**config.mk**
```make
export PLATFORM = ihp-sg13g2
export DESIGN_NAME = uart_tx_fifo
export DESIGN_NICKNAME = d
export VERILOG_FILES = /design/src/rtl/uart_tx_fifo.sv
export SDC_FILE = /design/constraint.sdc
export NUM_CORES = 1
export LEC_CHECK = 0
export BUFFER_PORTS_ARGS = -buffer_cell sg13g2_buf_2
export CAP_MARGIN = 0
export CORE_MARGIN = 25
export CORE_UTILIZATION = 52
export CTS_BUF_LIST = sg13g2_buf_16
export DETAILED_ROUTE_END_ITERATION = 10
export PLACE_DENSITY = 0.81
export SETUP_SLACK_MARGIN = 0.1
export SLEW_MARGIN = 40
export SYNTH_ARGS = -nofsm -noshare
export SYNTH_HDL_FRONTEND = slang
export SYNTH_SLANG_ARGS = --single-unit
export TNS_END_PERCENT = 1
```
**constraint.sdc**
```tcl
create_clock -name clk -period 2.26 [get_ports clk]
set_clock_uncertainty 0.15 [all_clocks]
set_input_delay 0.452 -clock clk [delete_from_list [all_inputs] [get_ports clk]]
set_output_delay 0.452 -clock clk [all_outputs]
set_load 0.01 [all_outputs]
```
**src/rtl/uart_tx_fifo.sv**
```systemverilog
// FIFO-buffered UART transmitter: valid/ready byte input, back-to-back 8N1 frames on tx.
// Define UART_TX_PARITY_EN to insert an even-parity bit after the data bits, giving 8E1 frames.
module uart_tx_fifo #(
    parameter int DEPTH_LOG2 = 4,
    parameter int STOP_BITS  = 1
) (
    input  logic                  clk,
    input  logic                  rst,
    input  logic [15:0]           baud_div,
    input  logic [7:0]            wr_data,
    input  logic                  wr_valid,
    output logic                  wr_ready,
    output logic                  tx,
    output logic                  tx_busy,
    output logic [DEPTH_LOG2:0]   fifo_count
);

    localparam int                  DEPTH     = 1 << DEPTH_LOG2;
    localparam logic [DEPTH_LOG2:0] FULL      = (DEPTH_LOG2 + 1)'(DEPTH);
    localparam logic                LAST_STOP = (STOP_BITS == 2);

`ifdef UART_TX_PARITY_EN
    typedef enum logic [2:0] {S_IDLE, S_START, S_DATA, S_PARITY, S_STOP} state_t;
`else
    typedef enum logic [1:0] {S_IDLE, S_START, S_DATA, S_STOP} state_t;
`endif

    state_t                  state, next_state;
    logic [7:0]              mem [DEPTH];
    logic [DEPTH_LOG2-1:0]   wr_ptr, rd_ptr;
    logic                    push, pop;
    logic                    fifo_nonempty;
    logic [15:0]             baud_cnt, bdiv_q;
    logic [2:0]              bit_cnt;
    logic                    stop_cnt;
    logic [7:0]              shreg;
    logic                    tx_d;
    logic                    bit_done, last_data, last_stop;
`ifdef UART_TX_PARITY_EN
    logic                    parity_q;
`endif

    // ------------------------------------------------------------------
    // FIFO
    // ------------------------------------------------------------------
    assign wr_ready      = (fifo_count != FULL);
    assign push          = wr_valid && wr_ready;
    assign fifo_nonempty = (fifo_count != '0);

    // NOTE: the storage array has no reset; pointers and count alone define which entries are valid.
    always_ff @(posedge clk) begin
        if (push)
            mem[wr_ptr] <= wr_data;
    end

    // NOTE: sequential state always uses non-blocking assignments so every flop samples pre-edge values.
    always_ff @(posedge clk or posedge rst) begin
        if (rst) begin
            wr_ptr     <= '0;
            rd_ptr     <= '0;
            fifo_count <= '0;
        end else begin
            if (push)
                wr_ptr <= wr_ptr + DEPTH_LOG2'(1);
            if (pop)
                rd_ptr <= rd_ptr + DEPTH_LOG2'(1);
            case ({push, pop})
                2'b10:   fifo_count <= fifo_count + (DEPTH_LOG2 + 1)'(1);
                2'b01:   fifo_count <= fifo_count - (DEPTH_LOG2 + 1)'(1);
                default: ;
            endcase
        end
    end

    // ------------------------------------------------------------------
    // Serializer FSM
    // ------------------------------------------------------------------
    assign bit_done  = (baud_cnt == bdiv_q);
    assign last_data = (bit_cnt == 3'd7);
    assign last_stop = (stop_cnt == LAST_STOP);
    assign tx_busy   = (state != S_IDLE);

    always_ff @(posedge clk or posedge rst) begin
        if (rst)
            state <= S_IDLE;
        else
            state <= next_state;
    end

    always_comb begin
        next_state = state;
        unique case (state)
            S_IDLE:   if (fifo_nonempty) next_state = S_START;
            S_START:  if (bit_done) next_state = S_DATA;
`ifdef UART_TX_PARITY_EN
            S_DATA:   if (bit_done && last_data) next_state = S_PARITY;
            S_PARITY: if (bit_done) next_state = S_STOP;
`else
            S_DATA:   if (bit_done && last_data) next_state = S_STOP;
`endif
            S_STOP:   if (bit_done && last_stop) next_state = fifo_nonempty ? S_START : S_IDLE;
            default:  next_state = S_IDLE;
        endcase
    end

    // NOTE: every signal driven here gets a default first, so no path can infer a latch.
    always_comb begin
        pop  = 1'b0;
        tx_d = tx;
        unique case (state)
            S_IDLE: begin
                if (fifo_nonempty) begin
                    pop  = 1'b1;
                    tx_d = 1'b0;
                end
            end
            S_START: if (bit_done) tx_d = shreg[0];
            S_DATA: begin
                if (bit_done) begin
`ifdef UART_TX_PARITY_EN
                    tx_d = last_data ? parity_q : shreg[1];
`else
                    tx_d = last_data ? 1'b1 : shreg[1];
`endif
                end
            end
`ifdef UART_TX_PARITY_EN
            S_PARITY: if (bit_done) tx_d = 1'b1;
`endif
            S_STOP: begin
                // Final stop edge chains straight into the next start bit when data is waiting.
                if (bit_done && last_stop && fifo_nonempty) begin
                    pop  = 1'b1;
                    tx_d = 1'b0;
                end
            end
            default: ;
        endcase
    end

    always_ff @(posedge clk or posedge rst) begin
        if (rst) begin
            tx       <= 1'b1;
            baud_cnt <= '0;
            bdiv_q   <= '0;
            bit_cnt  <= '0;
            stop_cnt <= 1'b0;
            shreg    <= '0;
`ifdef UART_TX_PARITY_EN
            parity_q <= 1'b0;
`endif
        end else begin
            tx <= tx_d;
            if (pop) begin
                shreg    <= mem[rd_ptr];
                bdiv_q   <= baud_div;
                baud_cnt <= '0;
                bit_cnt  <= '0;
                stop_cnt <= 1'b0;
`ifdef UART_TX_PARITY_EN
                parity_q <= ^mem[rd_ptr];
`endif
            end else begin
                baud_cnt <= (state == S_IDLE || bit_done) ? 16'd0 : baud_cnt + 16'd1;
                if (state == S_DATA && bit_done) begin
                    shreg   <= shreg >> 1;
                    bit_cnt <= bit_cnt + 3'd1;
                end
                if (state == S_STOP && bit_done)
                    stop_cnt <= ~stop_cnt;
            end
        end
    end

endmodule

```
**ihp-sg13g2_excerpts/config.mk**
```make
# Excerpt of ihp-sg13g2/config.mk
# The design's config.mk overrides what is set with ?=.
export DONT_USE_CELLS += \
sg13g2_lgcp_1 \
sg13g2_sighold \
sg13g2_slgcp_1 \
sg13g2_dfrbp_2
export MIN_ROUTING_LAYER    ?= Metal2
export MAX_ROUTING_LAYER    ?= Metal5
```
**ihp-sg13g2_excerpts/tech.lef**
```lef
# Excerpt of ihp-sg13g2/lef/sg13g2_tech.lef
LAYER Metal2
  TYPE ROUTING ;
  DIRECTION VERTICAL ;
  PITCH 0.48 ;
  WIDTH 0.20 ;
END Metal2
LAYER Metal3
  TYPE ROUTING ;
  DIRECTION HORIZONTAL ;
  PITCH 0.42 ;
  WIDTH 0.20 ;
END Metal3
LAYER Metal4
  TYPE ROUTING ;
  DIRECTION VERTICAL ;
  PITCH 0.48 ;
  WIDTH 0.20 ;
END Metal4
LAYER Metal5
  TYPE ROUTING ;
  DIRECTION HORIZONTAL ;
  PITCH 0.42 ;
  WIDTH 0.20 ;
END Metal5
# Excerpt of ihp-sg13g2/lef/sg13g2_stdcell.lef
SITE CoreSite
  CLASS CORE ;
  SIZE 0.48 BY 3.78 ;
END CoreSite
```
**ihp-sg13g2_excerpts/setRC.tcl**
```tcl
# Excerpt of ihp-sg13g2/setRC.tcl
# Resistance in kohm and capacitance in pF, per um of wire. Final timing uses extracted values instead.
set_layer_rc -layer Metal2 -resistance 2.53519E-03 -capacitance 1.69121E-04
set_layer_rc -layer Metal3 -resistance 1.54329E-03 -capacitance 1.82832E-04
set_layer_rc -layer Metal4 -resistance 6.31424E-04 -capacitance 1.66454E-04
set_layer_rc -layer Metal5 -resistance 6.84051E-04 -capacitance 8.57431E-05
set_wire_rc -signal -resistance 2.07259E-03 -capacitance 1.73072E-04
set_wire_rc -clock -resistance 2.48603E-03 -capacitance 1.44812E-04
```
**ihp-sg13g2_excerpts/cells.lib**
```liberty
/* Excerpt of the cell library that the flow read, with its values unchanged. It holds, for a
   selection of cell families, the type with the most total area after synthesis (run 1). Some cells
   of the worst setup path after synthesis (run 1) are included. Some of that path's arcs have their
   delay table, in full. Of an arc's conditions, only those that set its delay on the path are kept.
   Everything else is left out. */
/* ihp-sg13g2/lib/sg13g2_stdcell_typ_1p20V_25C.lib */
library (sg13g2_stdcell_typ_1p20V_25C) {
  delay_model : table_lookup;
  capacitive_load_unit (1,pf);
  leakage_power_unit : "1pW";
  time_unit : "1ns";
  voltage_unit : "1V";
  nom_temperature : 25;
  nom_voltage : 1.2;
  operating_conditions (sg13g2_stdcell_typ_1p20V_25C) {
    process : 1;
    temperature : 25;
    voltage : 1.2;
  }
  lu_table_template (TIMING_DELAY_7x7ds1) {
    variable_1 : input_net_transition;
    variable_2 : total_output_net_capacitance;
  }
  cell (sg13g2_dfrbpq_1) {
    area : 48.9888;
    cell_leakage_power : 510.516;
    pin (Q) {
      direction : "output";
      function : "IQ";
    }
    pin (CLK) {
      direction : "input";
      capacitance : 0.00276968;
    }
    pin (D) {
      direction : "input";
      capacitance : 0.00141962;
    }
    pin (RESET_B) {
      direction : "input";
      capacitance : 0.00508666;
    }
    ff (IQ,IQN) {
      clear : "RESET_B'";
      clocked_on : "CLK";
      next_state : "D";
    }
  }
  cell (sg13g2_mux2_1) {
    area : 18.144;
    cell_leakage_power : 246.339;
    pin (X) {
      direction : "output";
      function : "(!S*A0)+(S*A1)";
    }
    pin (A0) {
      direction : "input";
      capacitance : 0.00278055;
    }
    pin (A1) {
      direction : "input";
      capacitance : 0.00288461;
    }
    pin (S) {
      direction : "input";
      capacitance : 0.00505031;
    }
  }
  cell (sg13g2_nor4_2) {
    area : 21.7728;
    pin (Y) {
      direction : "output";
      function : "!(A+B+C+D)";
      timing () {
        related_pin : "B";
        timing_sense : negative_unate;
        timing_type : combinational;
        cell_rise (TIMING_DELAY_7x7ds1) {
          index_1 ("0.0186, 0.0966, 0.174, 0.3294, 0.6408, 1.263, 2.5074");
          index_2 ("0.001, 0.0468, 0.078, 0.1296, 0.216, 0.36, 0.6");
          values ( \
            "0.106402, 0.381209, 0.565723, 0.870422, 1.38039, 2.23012, 3.64633", \
            "0.131772, 0.407908, 0.592791, 0.898184, 1.40872, 2.25888, 3.6756", \
            "0.148284, 0.429142, 0.614416, 0.91995, 1.43094, 2.28123, 3.69725", \
            "0.171035, 0.469407, 0.655678, 0.961455, 1.47611, 2.32276, 3.73989", \
            "0.198486, 0.541047, 0.735455, 1.04524, 1.55715, 2.40812, 3.82583", \
            "0.229612, 0.652975, 0.869757, 1.19948, 1.724, 2.5772, 3.99471", \
            "0.283305, 0.82364, 1.08197, 1.45514, 2.02385, 2.90841, 4.33699" \
          );
        }
      }
    }
    pin (A) {
      direction : "input";
      capacitance : 0.00575888;
    }
    pin (B) {
      direction : "input";
      capacitance : 0.00571716;
    }
    pin (C) {
      direction : "input";
      capacitance : 0.00567206;
    }
    pin (D) {
      direction : "input";
      capacitance : 0.00553397;
    }
  }
  cell (sg13g2_xor2_1) {
    area : 14.5152;
    cell_leakage_power : 184.817;
    pin (X) {
      direction : "output";
      function : "(A^B)";
      timing () {
        related_pin : "B";
        timing_sense : positive_unate;
        timing_type : combinational;
        when : "!A";
        cell_fall (TIMING_DELAY_7x7ds1) {
          index_1 ("0.0186, 0.0966, 0.174, 0.3294, 0.6408, 1.263, 2.5074");
          index_2 ("0.001, 0.0234, 0.039, 0.0648, 0.108, 0.18, 0.3");
          values ( \
            "0.0809645, 0.141876, 0.177067, 0.234528, 0.330408, 0.490294, 0.756544", \
            "0.112178, 0.174534, 0.210026, 0.267472, 0.363279, 0.522967, 0.78912", \
            "0.133433, 0.197358, 0.233275, 0.290774, 0.386687, 0.546587, 0.812502", \
            "0.163567, 0.230612, 0.266597, 0.324382, 0.420676, 0.5805, 0.846538", \
            "0.203263, 0.277128, 0.313833, 0.37142, 0.467291, 0.6271, 0.893498", \
            "0.253888, 0.337879, 0.376417, 0.43392, 0.530161, 0.689753, 0.955462", \
            "0.313236, 0.417072, 0.460775, 0.52154, 0.618794, 0.779204, 1.04564" \
          );
        }
      }
    }
    pin (A) {
      direction : "input";
      capacitance : 0.00574527;
    }
    pin (B) {
      direction : "input";
      capacitance : 0.00513561;
    }
  }
}
```
Use of the excerpt's cells after synthesis (run 1):

Cells by type
* dfrbpq_1: number 188, total area 9209.9 um^2
* mux2_1: number 160, total area 2903.0 um^2
* xor2_1: number 25, total area 362.9 um^2
* nor4_2: number 4, total area 87.1 um^2
* other types (33): number 297, total area 3875.4 um^2
* all cells: number 674, total area 16438.3 um^2

Slew, load and delay along the worst setup path after synthesis (run 1):

No wires, ideal clock.

* path type: register -> register
* launch clock arrival: 0.0000 ns

Arc by arc
* dfrbpq_1: timing arc CLK->Q, transitions rise->fall, slew at the input 0.0000 ns, output load 0.0168 pF, cell delay 0.1839 ns, arrival at the output 0.1839 ns
* buf_16: timing arc A->X, transitions fall->fall, slew at the input 0.0597 ns, output load 0.0218 pF, cell delay 0.0864 ns, arrival at the output 0.2702 ns
* xor2_1: timing arc B->X, transitions fall->fall, slew at the input 0.0215 ns, output load 0.0057 pF, cell delay 0.0950 ns, arrival at the output 0.3653 ns
* nor4_2: timing arc B->Y, transitions fall->rise, slew at the input 0.0563 ns, output load 0.0056 pF, cell delay 0.1466 ns, arrival at the output 0.5118 ns
* and4_2: timing arc B->X, transitions rise->rise, slew at the input 0.1130 ns, output load 0.0087 pF, cell delay 0.2091 ns, arrival at the output 0.7209 ns
* buf_8: timing arc A->X, transitions rise->rise, slew at the input 0.0539 ns, output load 0.0156 pF, cell delay 0.0787 ns, arrival at the output 0.7997 ns
* a21o_2: timing arc A1->X, transitions rise->rise, slew at the input 0.0230 ns, output load 0.0087 pF, cell delay 0.1016 ns, arrival at the output 0.9012 ns
* buf_8: timing arc A->X, transitions rise->rise, slew at the input 0.0368 ns, output load 0.0399 pF, cell delay 0.0800 ns, arrival at the output 0.9812 ns
* mux2_1: timing arc S->X, transitions rise->fall, slew at the input 0.0339 ns, output load 0.0027 pF, cell delay 0.1503 ns, arrival at the output 1.1315 ns
* mux2_1: timing arc A0->X, transitions fall->fall, slew at the input 0.0351 ns, output load 0.0014 pF, cell delay 0.1053 ns, arrival at the output 1.2368 ns

* arrival time: 1.2368 ns
* data required time: 1.9879 ns
* setup slack: 0.7511 ns

==> results.md, run 1 <==
- Status: finished with violations
- Failing checks: fanout limit
- Cells on Worst Hold Path: 2
- Top Layer Used: Metal4
- Via/cell ratio: 5.985
- Detail Route Metal3 WL: about 11 mm
- Post-synthesis sequential area ratio: 0.5603
- Hold WC Path Type: register to register
- Synth Instances: ~670
- Post-synth top cells: dfrbpq_1 (188), mux2_1 (160), mux4_1 (33), nor2_1 (31), nand2_1 (28)
- Reg2reg path depth: 7
- Fin. max-slew vios: 0
- Post-synthesis cell type count: 37
- NetSw: 2.288 mW
- Comb pwr share: 0.133
- Maxcap violations: 0
- First-pass DRT Iterations: 4
- Initial DRC count: 210
- Count leader, synth: dfrbpq_1
- Startpoint of the worst hold path: shreg[6]
- Grt ovf: 0
- Worst-Margin Slew: around 0.36 ns
- Min Tclk post-route: between 1.5 and 2 ns
- Critical path class: register to register
- GRT Util Overall: 0.06668
- Vias: between 5k and 6k
- Starting Density: 0.5338
- Die width: 227.8 um
- Syn_area_per_cell: 24.39 sq um
- Clock Latency Late Sink: between 0.2 and 0.3 ns
- First-pass GRT wire length: 39.66 mm
- Area contributors post-synth: dfrbpq_1 (56%), mux2_1 (18%), mux4_1 (7.6%)
- Switching Fraction: 0.1795
- Wire length on Metal4: 439 um
- Tcrit/Tclk final: 0.7968
- Crit path DAT: around 1.8 ns
- CTS root buf: buf_16
- Xor/xnor share of the synthesized area: 0.03974
- Worst hold margin: approximately 0.15 ns
- Cell Area, Placed: ~17,000 sq um
- Fmax: between 500 and 600 MHz
- Post-layout nets: slightly above 900
- Htree depth: 5
- Core Area: between 30,000 and 40,000 sq um
- Yosys reg bits: roughly 190
- Sum Neg Setup Slack: 0 ns
- Die area: roughly 52,000 sq um
- Dpl cells: 836
- Final setup violation count: 0
- Synth Warn #: 1
- R2R Path Start: fifo_count[0]
- CP Capture Type: register
- DP HPWL: approximately 18 mm
- CP Launch Type: register
- Dominant synthesized flop cell: dfrbpq_1
- Share of cells above drive strength 1: 0.1159
- R2R setup slack: about 0.46 ns
- RSZ-0062 raised after global routing: no
- Drt wl/cell: about 29 um
- Clock sinks: 188
- Pin count of the biggest net entering global routing: 17
- Slew HR: 0.8560
- Worst EP required: roughly 2.3 ns
- I/O Buffers: 34
- Routed wire length: around 26 mm
- Final Hold Fails: 0
- Num CTS Buffers: roughly 50
- Initial antenna violation count: 0
- Hold EP: shreg[6]
- Clock buffer depth: 3
- Setup bufs post-CTS: 0
- Crit Reg-Reg Endpoint: mem[7][0]
- Pre-CTS setup slack: slightly below 0.4 ns
- Die H: approximately 230 um
- Metal2 WL: 13.94 mm
- Pwr/cell area: between 600 and 700 nW/um^2
- Main combinational cell family by area after synthesis: multiplexers
- Compound-gate portion of the synthesized area: 0.02460
- TAP cells: 0
- Cell Rows: 46
- Cell taking the most area after synthesis: dfrbpq_1
- Power after layout: around 13 mW
- Leak: roughly 860 nW
- GPL Wtd Cong: around 0.50
- Crit-path max FO: 8
- Yosys top cell area share: 0.5603
- Finished Layout Cells: approximately 900
- Diodes inserted: 0
- Area grow syn2layout: 19.35%
- Setup ws final: 0.4591 ns
- # hold bufs at CTS: 0
- Synth Cell Area: 16,440 sq um
- Post-route cell area: ~20,000 sq um
- Post_cts resized: 0
- Mux cell area share after synthesis: 0.2531
- Antenna viol nets, final: 0
- Seq pwr share: 0.526
- Core Util, Final: 0.6370
- Top Ports: 35
- Max-fanout violation count: 1
- Clock transition at the registers of the reported paths: ~0.02 ns
- Int Power: approximately 10 mW
- Peak supply drop: about 5.3 mV
- Clock power frac: 0.341
- Simple-gate share of the synthesized area: 0.06921
- Vias in the first global route: between 5k and 6k
- DRC: 0
- CTS tree: built
layout by cell type (no fill, tap or decap), types with 5 or more instances in the layout:
cell        n
nor3_1      9
nor2_1     31
nand4_1     7
and2_1      6
nand3_1     8
nand2_1    28
mux4_1     33
buf_1      59
xnor2_1    20
a21oi_1    11
o21ai_1    23
dfrbpq_1  188
buf_2      40
nor2b_1    10
xor2_1     25
tiehi     128
inv_1      19
buf_16     49
a22oi_1     5
nand2b_1    6
mux2_1    160
power groups by stage:
stage / clock network, mW / logic [mW] / registers, mW
after global placement: 0 / 1.64 / 6.70
after floorplan: 0 / 1.43 / 6.54
final: 4.35 / 1.70 / 6.70
after global routing: 4.51 / 1.84 / 6.80
after CTS: 4.38 / 1.71 / 6.71
after detailed placement: 0 / 1.68 / 6.73
final cells by class:
type	count	area [sq um]
clock buffer	49	2223
clock inverter	4	21.77
fill	1379	11180
inverter	16	88.91
multi-input combinational	405	6356
sequential	188	9210
tie	128	929.0
timing repair buffer	99	791.1
worst max-delay path by stage:
stage | slack (ns) | cells past startpoint | to | startpoint
floorplan | 0.40 | 1 | baud_cnt[0] | rst
global placement | 0.42 | 6 | mem[7][0] | wr_valid
detailed placement | 0.39 | 6 | mem[7][0] | wr_valid
CTS | 0.46 | 7 | bdiv_q[7] | baud_cnt[2]
global route | 0.36 | 7 | mem[7][0] | fifo_count[0]
finish | 0.46 | 7 | mem[7][0] | fifo_count[0]
sequential cells by signal (all words and copies together), names as in the netlist:
name and flops:
bdiv_q 16, fifo_count 5, mem 128, rd_ptr 4, bit_cnt 3, baud_cnt 16, wr_ptr 4, shreg 8
stop_cnt 1, tx 1, state 2
worst max-delay path: stages, from the launching register on:
cell and delay [ns]:
dfrbpq_1 0.25, nor3_2 0.08, nand3b_1 0.09, nand3_1 0.24, or2_1 0.23, nand2b_1 0.35
buf_1 0.16, mux2_1 0.13
routing by layer:
metal	vias to the layer above	GRT usage
Metal5	-	0
Metal1	2851	-
Metal4	0	0
Metal2	2395	0.1652
Metal3	75	0.1075
kinds of logic (layout without fill, tap and decap cells):
kind of cell / Yosys count / count (layout)
xor+xnor: 45 / 45
buf+inv: 80 / 168
flops: 188 / 188
simple gates: 125 / 125
other cells: 1 / 128
mux: 193 / 193
compound gates: 42 / 42
Power figures use the tool's default switching activity.
==> inputs of run 2 (changes only) <==
==> constraint.sdc (replaced) <==
create_clock -name clk -period 1.9 [get_ports clk]
set_clock_uncertainty 0.15 [all_clocks]
set_input_delay 0.38 -clock clk [delete_from_list [all_inputs] [get_ports clk]]
set_output_delay 0.38 -clock clk [all_outputs]
set_load 0.01 [all_outputs]
==> run 2 against run 1 <==
Via count grew 0.26%; combinational power grew 20%; setup slack lost 0.33 ns; flip-flop and latch count is the same; critical path depth shrank 1; cell area grew 0.85%; routed wire length grew 1.2%; largest cell class unchanged; the run still ends with fanout limit unresolved; register-to-register slack lost 0.33 ns; core utilization grew 0.54 points; non-clock buffer count grew 7; clock power grew 19%; sequential power grew 19%; critical path type unchanged.
==> results.md, run 2 (same netlist as run 1, synthesis figures left out) <==
- Status: finished with violations
- Failing checks: fanout limit
- Final-layout fill cell count: 1,369 (-0.73%)
- Clock buffer depth: 3 (unchanged)
- Antenna viol nets, final: 0 (unchanged)
- Pin count of the biggest net entering global routing: 17 (unchanged)
- Die area: 51,890 sq um (unchanged)
- Crit-path max FO: 6 (-2)
- Vias: 5,335 (+0.26%)
- Die width: 227.8 um (unchanged)
- Worst EP required: 1.92 ns (-0.36 ns)
- Cell Area, Placed: 17,530 sq um (+0.91%)
- Share of cells above drive strength 1: 0.1373 (+0.02142)
- GPL Wtd Cong: 0.5000 (+0.40%)
- Clock Latency Late Sink: 0.29 ns (about the same)
- Slew HR: 0.8654 (+0.009457)
- Power after layout: 15.16 mW (+19%)
- Via/cell ratio: 5.954 (-0.52%)
- CP Launch Type: register
- Commonest non-fill, non-tap cell in the layout: dfrbpq_1
- Drt wl/cell: 28.87 um (+0.38%)
- Vias in the first global route: 5,930 (+3.1%)
- Metal2 WL: 13.97 mm (+0.22%)
- Diodes inserted: 0 (unchanged)
- RSZ-0062 raised after global routing: yes
- Initial DRC count: 238 (+13%)
- Starting Density: 0.5338 (unchanged)
- Crit path DAT: 1.79 ns (-0.03 ns)
- I/O Buffers: 34 (unchanged)
- Core Area: 30,800 sq um (unchanged)
- Biggest register: mem
- DP HPWL: 18.02 mm (+0.80%)
- CTS tree: built
- Die H: 227.8 um (unchanged)
- Maxcap violations: 0 (unchanged)
- Peak supply drop: 7.784 mV (+46%)
- Critical path class: register to register
- Area grow syn2layout: 20.36%
- TAP cells: 0 (unchanged)
- Final setup violation count: 0 (unchanged)
- Post-layout nets: 921 (+0.77%)
- Grt ovf: 0 (unchanged)
- Routed wire length: 25.87 mm (+1.2%)
- Top Ports: 35 (unchanged)
- Max FFs per register: 128 (unchanged)
- Min Tclk post-route: 1.772 ns (-0.02888 ns)
- Sum Neg Setup Slack: 0 ns (unchanged)
- Initial antenna violation count: 0 (unchanged)
- Fmax: 564.3 MHz (+1.6%)
- First-pass GRT wire length: 40.87 mm (+3.1%)
- Wire length on Metal4: 520 um (+18%)
- Htree depth: 5 (unchanged)
- Detail Route Metal3 WL: 11.38 mm (+1.7%)
- Post-route cell area: 19,790 sq um (+0.85%)
- CTS root buf: buf_16
- Commonest non-fill, non-tap cells in the layout: dfrbpq_1 (187), mux2_1 (160), tiehi (128)
- Finished Layout Cells: 896 (+0.79%)
- Cell Rows: 46 (unchanged)
- Worst-Margin Slew: 0.3374 ns (-0.02371 ns)
- Final Hold Fails: 0 (unchanged)
- Top Layer Used: Metal4
- DRC: 0 (unchanged)
- Hold WC Path Type: input pin to register
- Clock sinks: 188 (unchanged)
- Largest regs: mem: 128 flops, baud_cnt: 16 flops, bdiv_q: 16 flops
- First-pass DRT Iterations: 5 (+1)
- Max-fanout violation count: 1 (unchanged)
- Core Util, Final: 0.6425 (+0.005420)
- Dpl cells: 843 (+0.84%)
- GRT Util Overall: 0.06911 (+0.002427)
- Setup bufs post-CTS: 0 (unchanged)
- Clock transition at the registers of the reported paths: 0.02 ns (about the same)
- Pwr/cell area: 766.2 nW/um^2 (+18%)
- Leak: 854.5 nW (-0.51%)
- Num CTS Buffers: 49 (unchanged)
- Tcrit/Tclk final: 0.9326 (+0.1358)
- Fin. max-slew vios: 0 (unchanged)
- CP Capture Type: register
[run 2: cell types whose count changed in the layout (fill, tap and decap cells not counted), sizes merged]
cell,change
buf,+7
[run 2: what timing repair did]
action                                  CTS  global route
hold buffers                              0             0
hold endpoints to repair                  0             0
endpoints found under the setup margin    6            45
gates resized for setup                   2             2
[run 2: layer usage]
metal   vias to the layer above  global-route usage
Metal5                        -                   0
Metal4                        0                   0
Metal3                       80              0.1087
Metal2                     2383              0.1747
Metal1                     2872                   -
[run 2: final cells by class]
class / instances / area, sq um / area share
repair buffers: 106 / 952.6 / 0.04814
tie cells: 128 / 929.0 / 0.04695
clock inverters: 4 / 21.77 / 0.001100
flip-flops and latches: 188 / 9212 / 0.4656
clock buffers: 49 / 2223 / 0.1123
multi-input cells: 405 / 6359 / 0.3214
inverters: 16 / 88.91 / 0.004493
[run 2: critical path, cell delays in order (launching register included)]
cell and delay (ns):
dfrbpq_1 0.25, xor2_1 0.12, nor4_2 0.21, nand4_1 0.30, o21ai_1 0.28, mux2_1 0.22, a21o_1 0.12
[run 2: where the power goes]
group,internal (mW),switching (mW)
sequential,7.38,0.574
combinational,1.32,0.716
clock,3.74,1.43
[run 2: stage by stage]
stage               setup slack, ns  hold slack (ns)
finish                       0.1280           0.1253
global route               0.001018          0.07584
CTS                          0.1087           0.1008
detailed placement         -0.07991           0.1487
global placement             0.1946           0.1421
floorplan                    0.1095           0.1268
[run 2: path summary, 6_finish.rpt]
| check | from | endpoint | slack, ns | cells past startpoint |
|---|---|---|---|---|
| worst max-delay path | baud_cnt[0] | fifo_count[4] | 0.13 | 6 |
| worst min-delay path | baud_div[10] | bdiv_q[10] | 0.13 | 2 |
| worst max register to register | baud_cnt[0] | fifo_count[4] | 0.13 | 6 |
| worst min register to register | shreg[3] | shreg[3] | 0.16 | 2 |
| max in group asynchronous | rst | fifo_count[3] | 0.89 | 4 |
| min in group asynchronous | rst | bdiv_q[13] | 0.23 | 2 |
==> inputs of run 3 (changes only) <==
--- a/config.mk
+++ b/config.mk
@@ -9,7 +9,6 @@
 export CAP_MARGIN = 0
 export CORE_MARGIN = 25
 export CORE_UTILIZATION = 52
-export CTS_BUF_LIST = sg13g2_buf_16
 export DETAILED_ROUTE_END_ITERATION = 10
 export PLACE_DENSITY = 0.81
 export SETUP_SLACK_MARGIN = 0.1
==> constraint.sdc (replaced) <==
create_clock -name clk -period 2.3 [get_ports clk]
set_clock_uncertainty 0.15 [all_clocks]
set_input_delay 0.46 -clock clk [delete_from_list [all_inputs] [get_ports clk]]
set_output_delay 0.46 -clock clk [all_outputs]
set_load 0.01 [all_outputs]
==> run 3 against run 2 <==
The run still ends with fanout limit unresolved; worst hold slack lost 0.0018 ns; count of clock-buffer cells in the layout stayed put; total power is 25% lower; largest power group unchanged.
==> results.md, run 3 (same netlist as run 1, synthesis figures left out) <==
- Pwr/cell area: 599.1 nW/um^2 (-22%)
- Clock buffer depth: 3 (unchanged)
- Commonest non-fill, non-tap cells in the layout: dfrbpq_1 (188), mux2_1 (160), tiehi (128)
- Share of cells above drive strength 1: 0.1137 (-0.02354)
- Leak: 891.5 nW (+4.3%)
- TAP cells: 0 (unchanged)
- CTS tree: built
- Clock sinks: 188 (unchanged)
- Slew HR: 0.8552 (-0.01019)
- Fmax: 555.2 MHz (-1.6%)
- Min Tclk post-route: 1.801 ns (+0.02922 ns)
- I/O Buffers: 34 (unchanged)
- First-pass GRT wire length: 39.54 mm (-3.3%)
- Crit path DAT: 1.90 ns (+0.11 ns)
- CP Launch Type: register
- Power after layout: 11.32 mW (-25%)
- Tcrit/Tclk final: 0.7831 (-0.1495)
- Antenna viol nets, final: 0 (unchanged)
- Routed wire length: 25.28 mm (-2.3%)
- Fin. max-slew vios: 0 (unchanged)
- Diodes inserted: 0 (unchanged)
- Max FFs per register: 128 (unchanged)
- CTS root buf: buf_8
- Drt wl/cell: 28.47 um (-1.4%)
- # hold bufs at CTS: 0 (unchanged)
- Grt ovf: 0 (unchanged)
- Clock power frac: 0.272 (-0.069)
- Metal2 WL: 13.77 mm (-1.4%)
- Cells on Worst Hold Path: 2 (unchanged)
- Crit Reg-Reg Endpoint: mem[7][0]
- Metal2 global-route usage: 0.1679 (-0.006780)
- Starting Density: 0.5338 (unchanged)
- Sum Neg Setup Slack: 0 ns (unchanged)
- Post_cts resized: 0 (-2)
- Reg2reg path depth: 7 (+1)
- Worst-Margin Slew: 0.3630 ns (+0.02555 ns)
- Biggest register: mem
- Commonest non-fill, non-tap cell in the layout: dfrbpq_1
- Hold EP: bdiv_q[5]
- R2R setup slack: 0.50 ns (+0.37 ns)
- Die width: 227.8 um (unchanged)
- Initial antenna violation count: 0 (unchanged)
- Crit-path max FO: 8 (+2)
- Htree depth: 5 (unchanged)
- Die H: 227.8 um (unchanged)
- Critical path class: register to register
- Wire length on Metal4: 525 um (+0.96%)
- DP HPWL: 18.06 mm (+0.21%)
- Max-fanout violation count: 1 (unchanged)
- Post-layout nets: 913 (-0.87%)
- Top Ports: 35 (unchanged)
- DRC: 0 (unchanged)
- Detail Route Metal3 WL: 10.98 mm (-3.5%)
- Int Power: 9.244 mW (-26%)
- Hold WC Path Type: input pin to register
- Cell Rows: 46 (unchanged)
- Clock transition at the registers of the reported paths: 0.03 ns (about the same)
- Switching Fraction: 0.1831 (+0.003998)
- Metal3 usage: 0.1045 (-0.004177)
- Vias: 5,331 (-0.075%)
- Crit. Startpoint: fifo_count[0]
- Peak supply drop: 6.293 mV (-19%)
- Num CTS Buffers: 49 (unchanged)
- GRT Util Overall: 0.06662 (-0.002483)
- Largest regs: mem: 128 flops, baud_cnt: 16 flops, bdiv_q: 16 flops
- Comb pwr share: 0.147 (+0.013)
- R2R Path Start: fifo_count[0]
- Worst EP required: 2.40 ns (+0.48 ns)
- Clock Latency Late Sink: 0.38 ns (+0.09 ns)
- Area grow syn2layout: 14.91%
- Final Hold Fails: 0 (unchanged)
- Die area: 51,890 sq um (unchanged)
- Startpoint of the worst hold path: baud_div[5]
- RSZ-0062 raised after global routing: no
- Busiest grt layer: Metal2
- Core Area: 30,800 sq um (unchanged)
- Status: finished with violations
- Maxcap violations: 0 (unchanged)
- Pin count of the biggest net entering global routing: 17 (unchanged)
- Routing usage on Metal4: 0.0008475 (+0.0008475)
- Setup bufs post-CTS: 0 (unchanged)
- Vias in the first global route: 5,747 (-3.1%)
- Seq pwr share: 0.581 (+0.056)
- Initial DRC count: 240 (+0.84%)
- First-pass DRT Iterations: 4 (-1)
- Via/cell ratio: 6.003 (+0.83%)
- Final setup violation count: 0 (unchanged)
- Failing checks: fanout limit
- NetSw: 2.072 mW (-24%)
- GPL Wtd Cong: 0.4977 (-0.46%)
- CP Capture Type: register
==> run 3: worst max-delay path by stage <==
stage,end,slack (ns),cells after the start
global placement,mem[7][3],0.55,6
detailed placement,mem[7][0],0.54,6
global route,mem[7][1],0.44,7
CTS,mem[7][1],0.55,7
floorplan,baud_cnt[0],0.43,1
finish,mem[7][0],0.50,7
==> run 3: routing by layer <==
metal / share of wire / up-vias
Metal2: 0.54 / 2396
Metal4: 0.021 / 0
Metal3: 0.43 / 81
Metal1: - / 2854
Metal5: 0 / -
==> run 3: worst max-delay path, cell delays in order, from the launching register on <==
cell	delay (ns)
dfrbpq_1	0.22
nor3_2	0.16
nand3b_1	0.20
nand3_1	0.18
or2_1	0.16
nand2b_1	0.10
buf_1	0.27
mux2_1	0.23
==> run 3: power groups by stage <==
stage | clock network, mW | registers [mW] | logic [mW]
5_1_grt | 3.24 | 6.68 | 1.81
3_5_place_dp | 0 | 6.62 | 1.65
6_report | 3.08 | 6.58 | 1.66
2_1_floorplan | 0 | 6.43 | 1.41
3_3_place_gp | 0 | 6.59 | 1.62
4_1_cts | 3.10 | 6.59 | 1.67
==> run 3: area by class of cell <==
| type | count | area, sq um |
|---|---|---|
| Clock buffer | 49 | 1504 |
| Clock inverter | 4 | 21.77 |
| Fill cell | 1412 | 11910 |
| Inverter | 16 | 88.91 |
| Multi-Input combinational cell | 405 | 6356 |
| Sequential cell | 188 | 9210 |
| Tie cell | 128 | 929.0 |
| Timing Repair Buffer | 98 | 780.2 |
==> run 3: through the flow <==
stage	hold WS (ns)	util	instances	instance area (sq um)	setup slack (ns)
final	0.1235	0.6134	888	18890	0.4988
after global routing	0.07919	0.6134	888	18890	0.4400
after CTS	0.09582	0.6134	888	18890	0.5460
after detailed placement	0.1454	0.5638	835	17360	0.5438
after global placement	0.1436	0.5638	835	17360	0.5475
after floorplan	0.1268	-	801	17360	0.4295
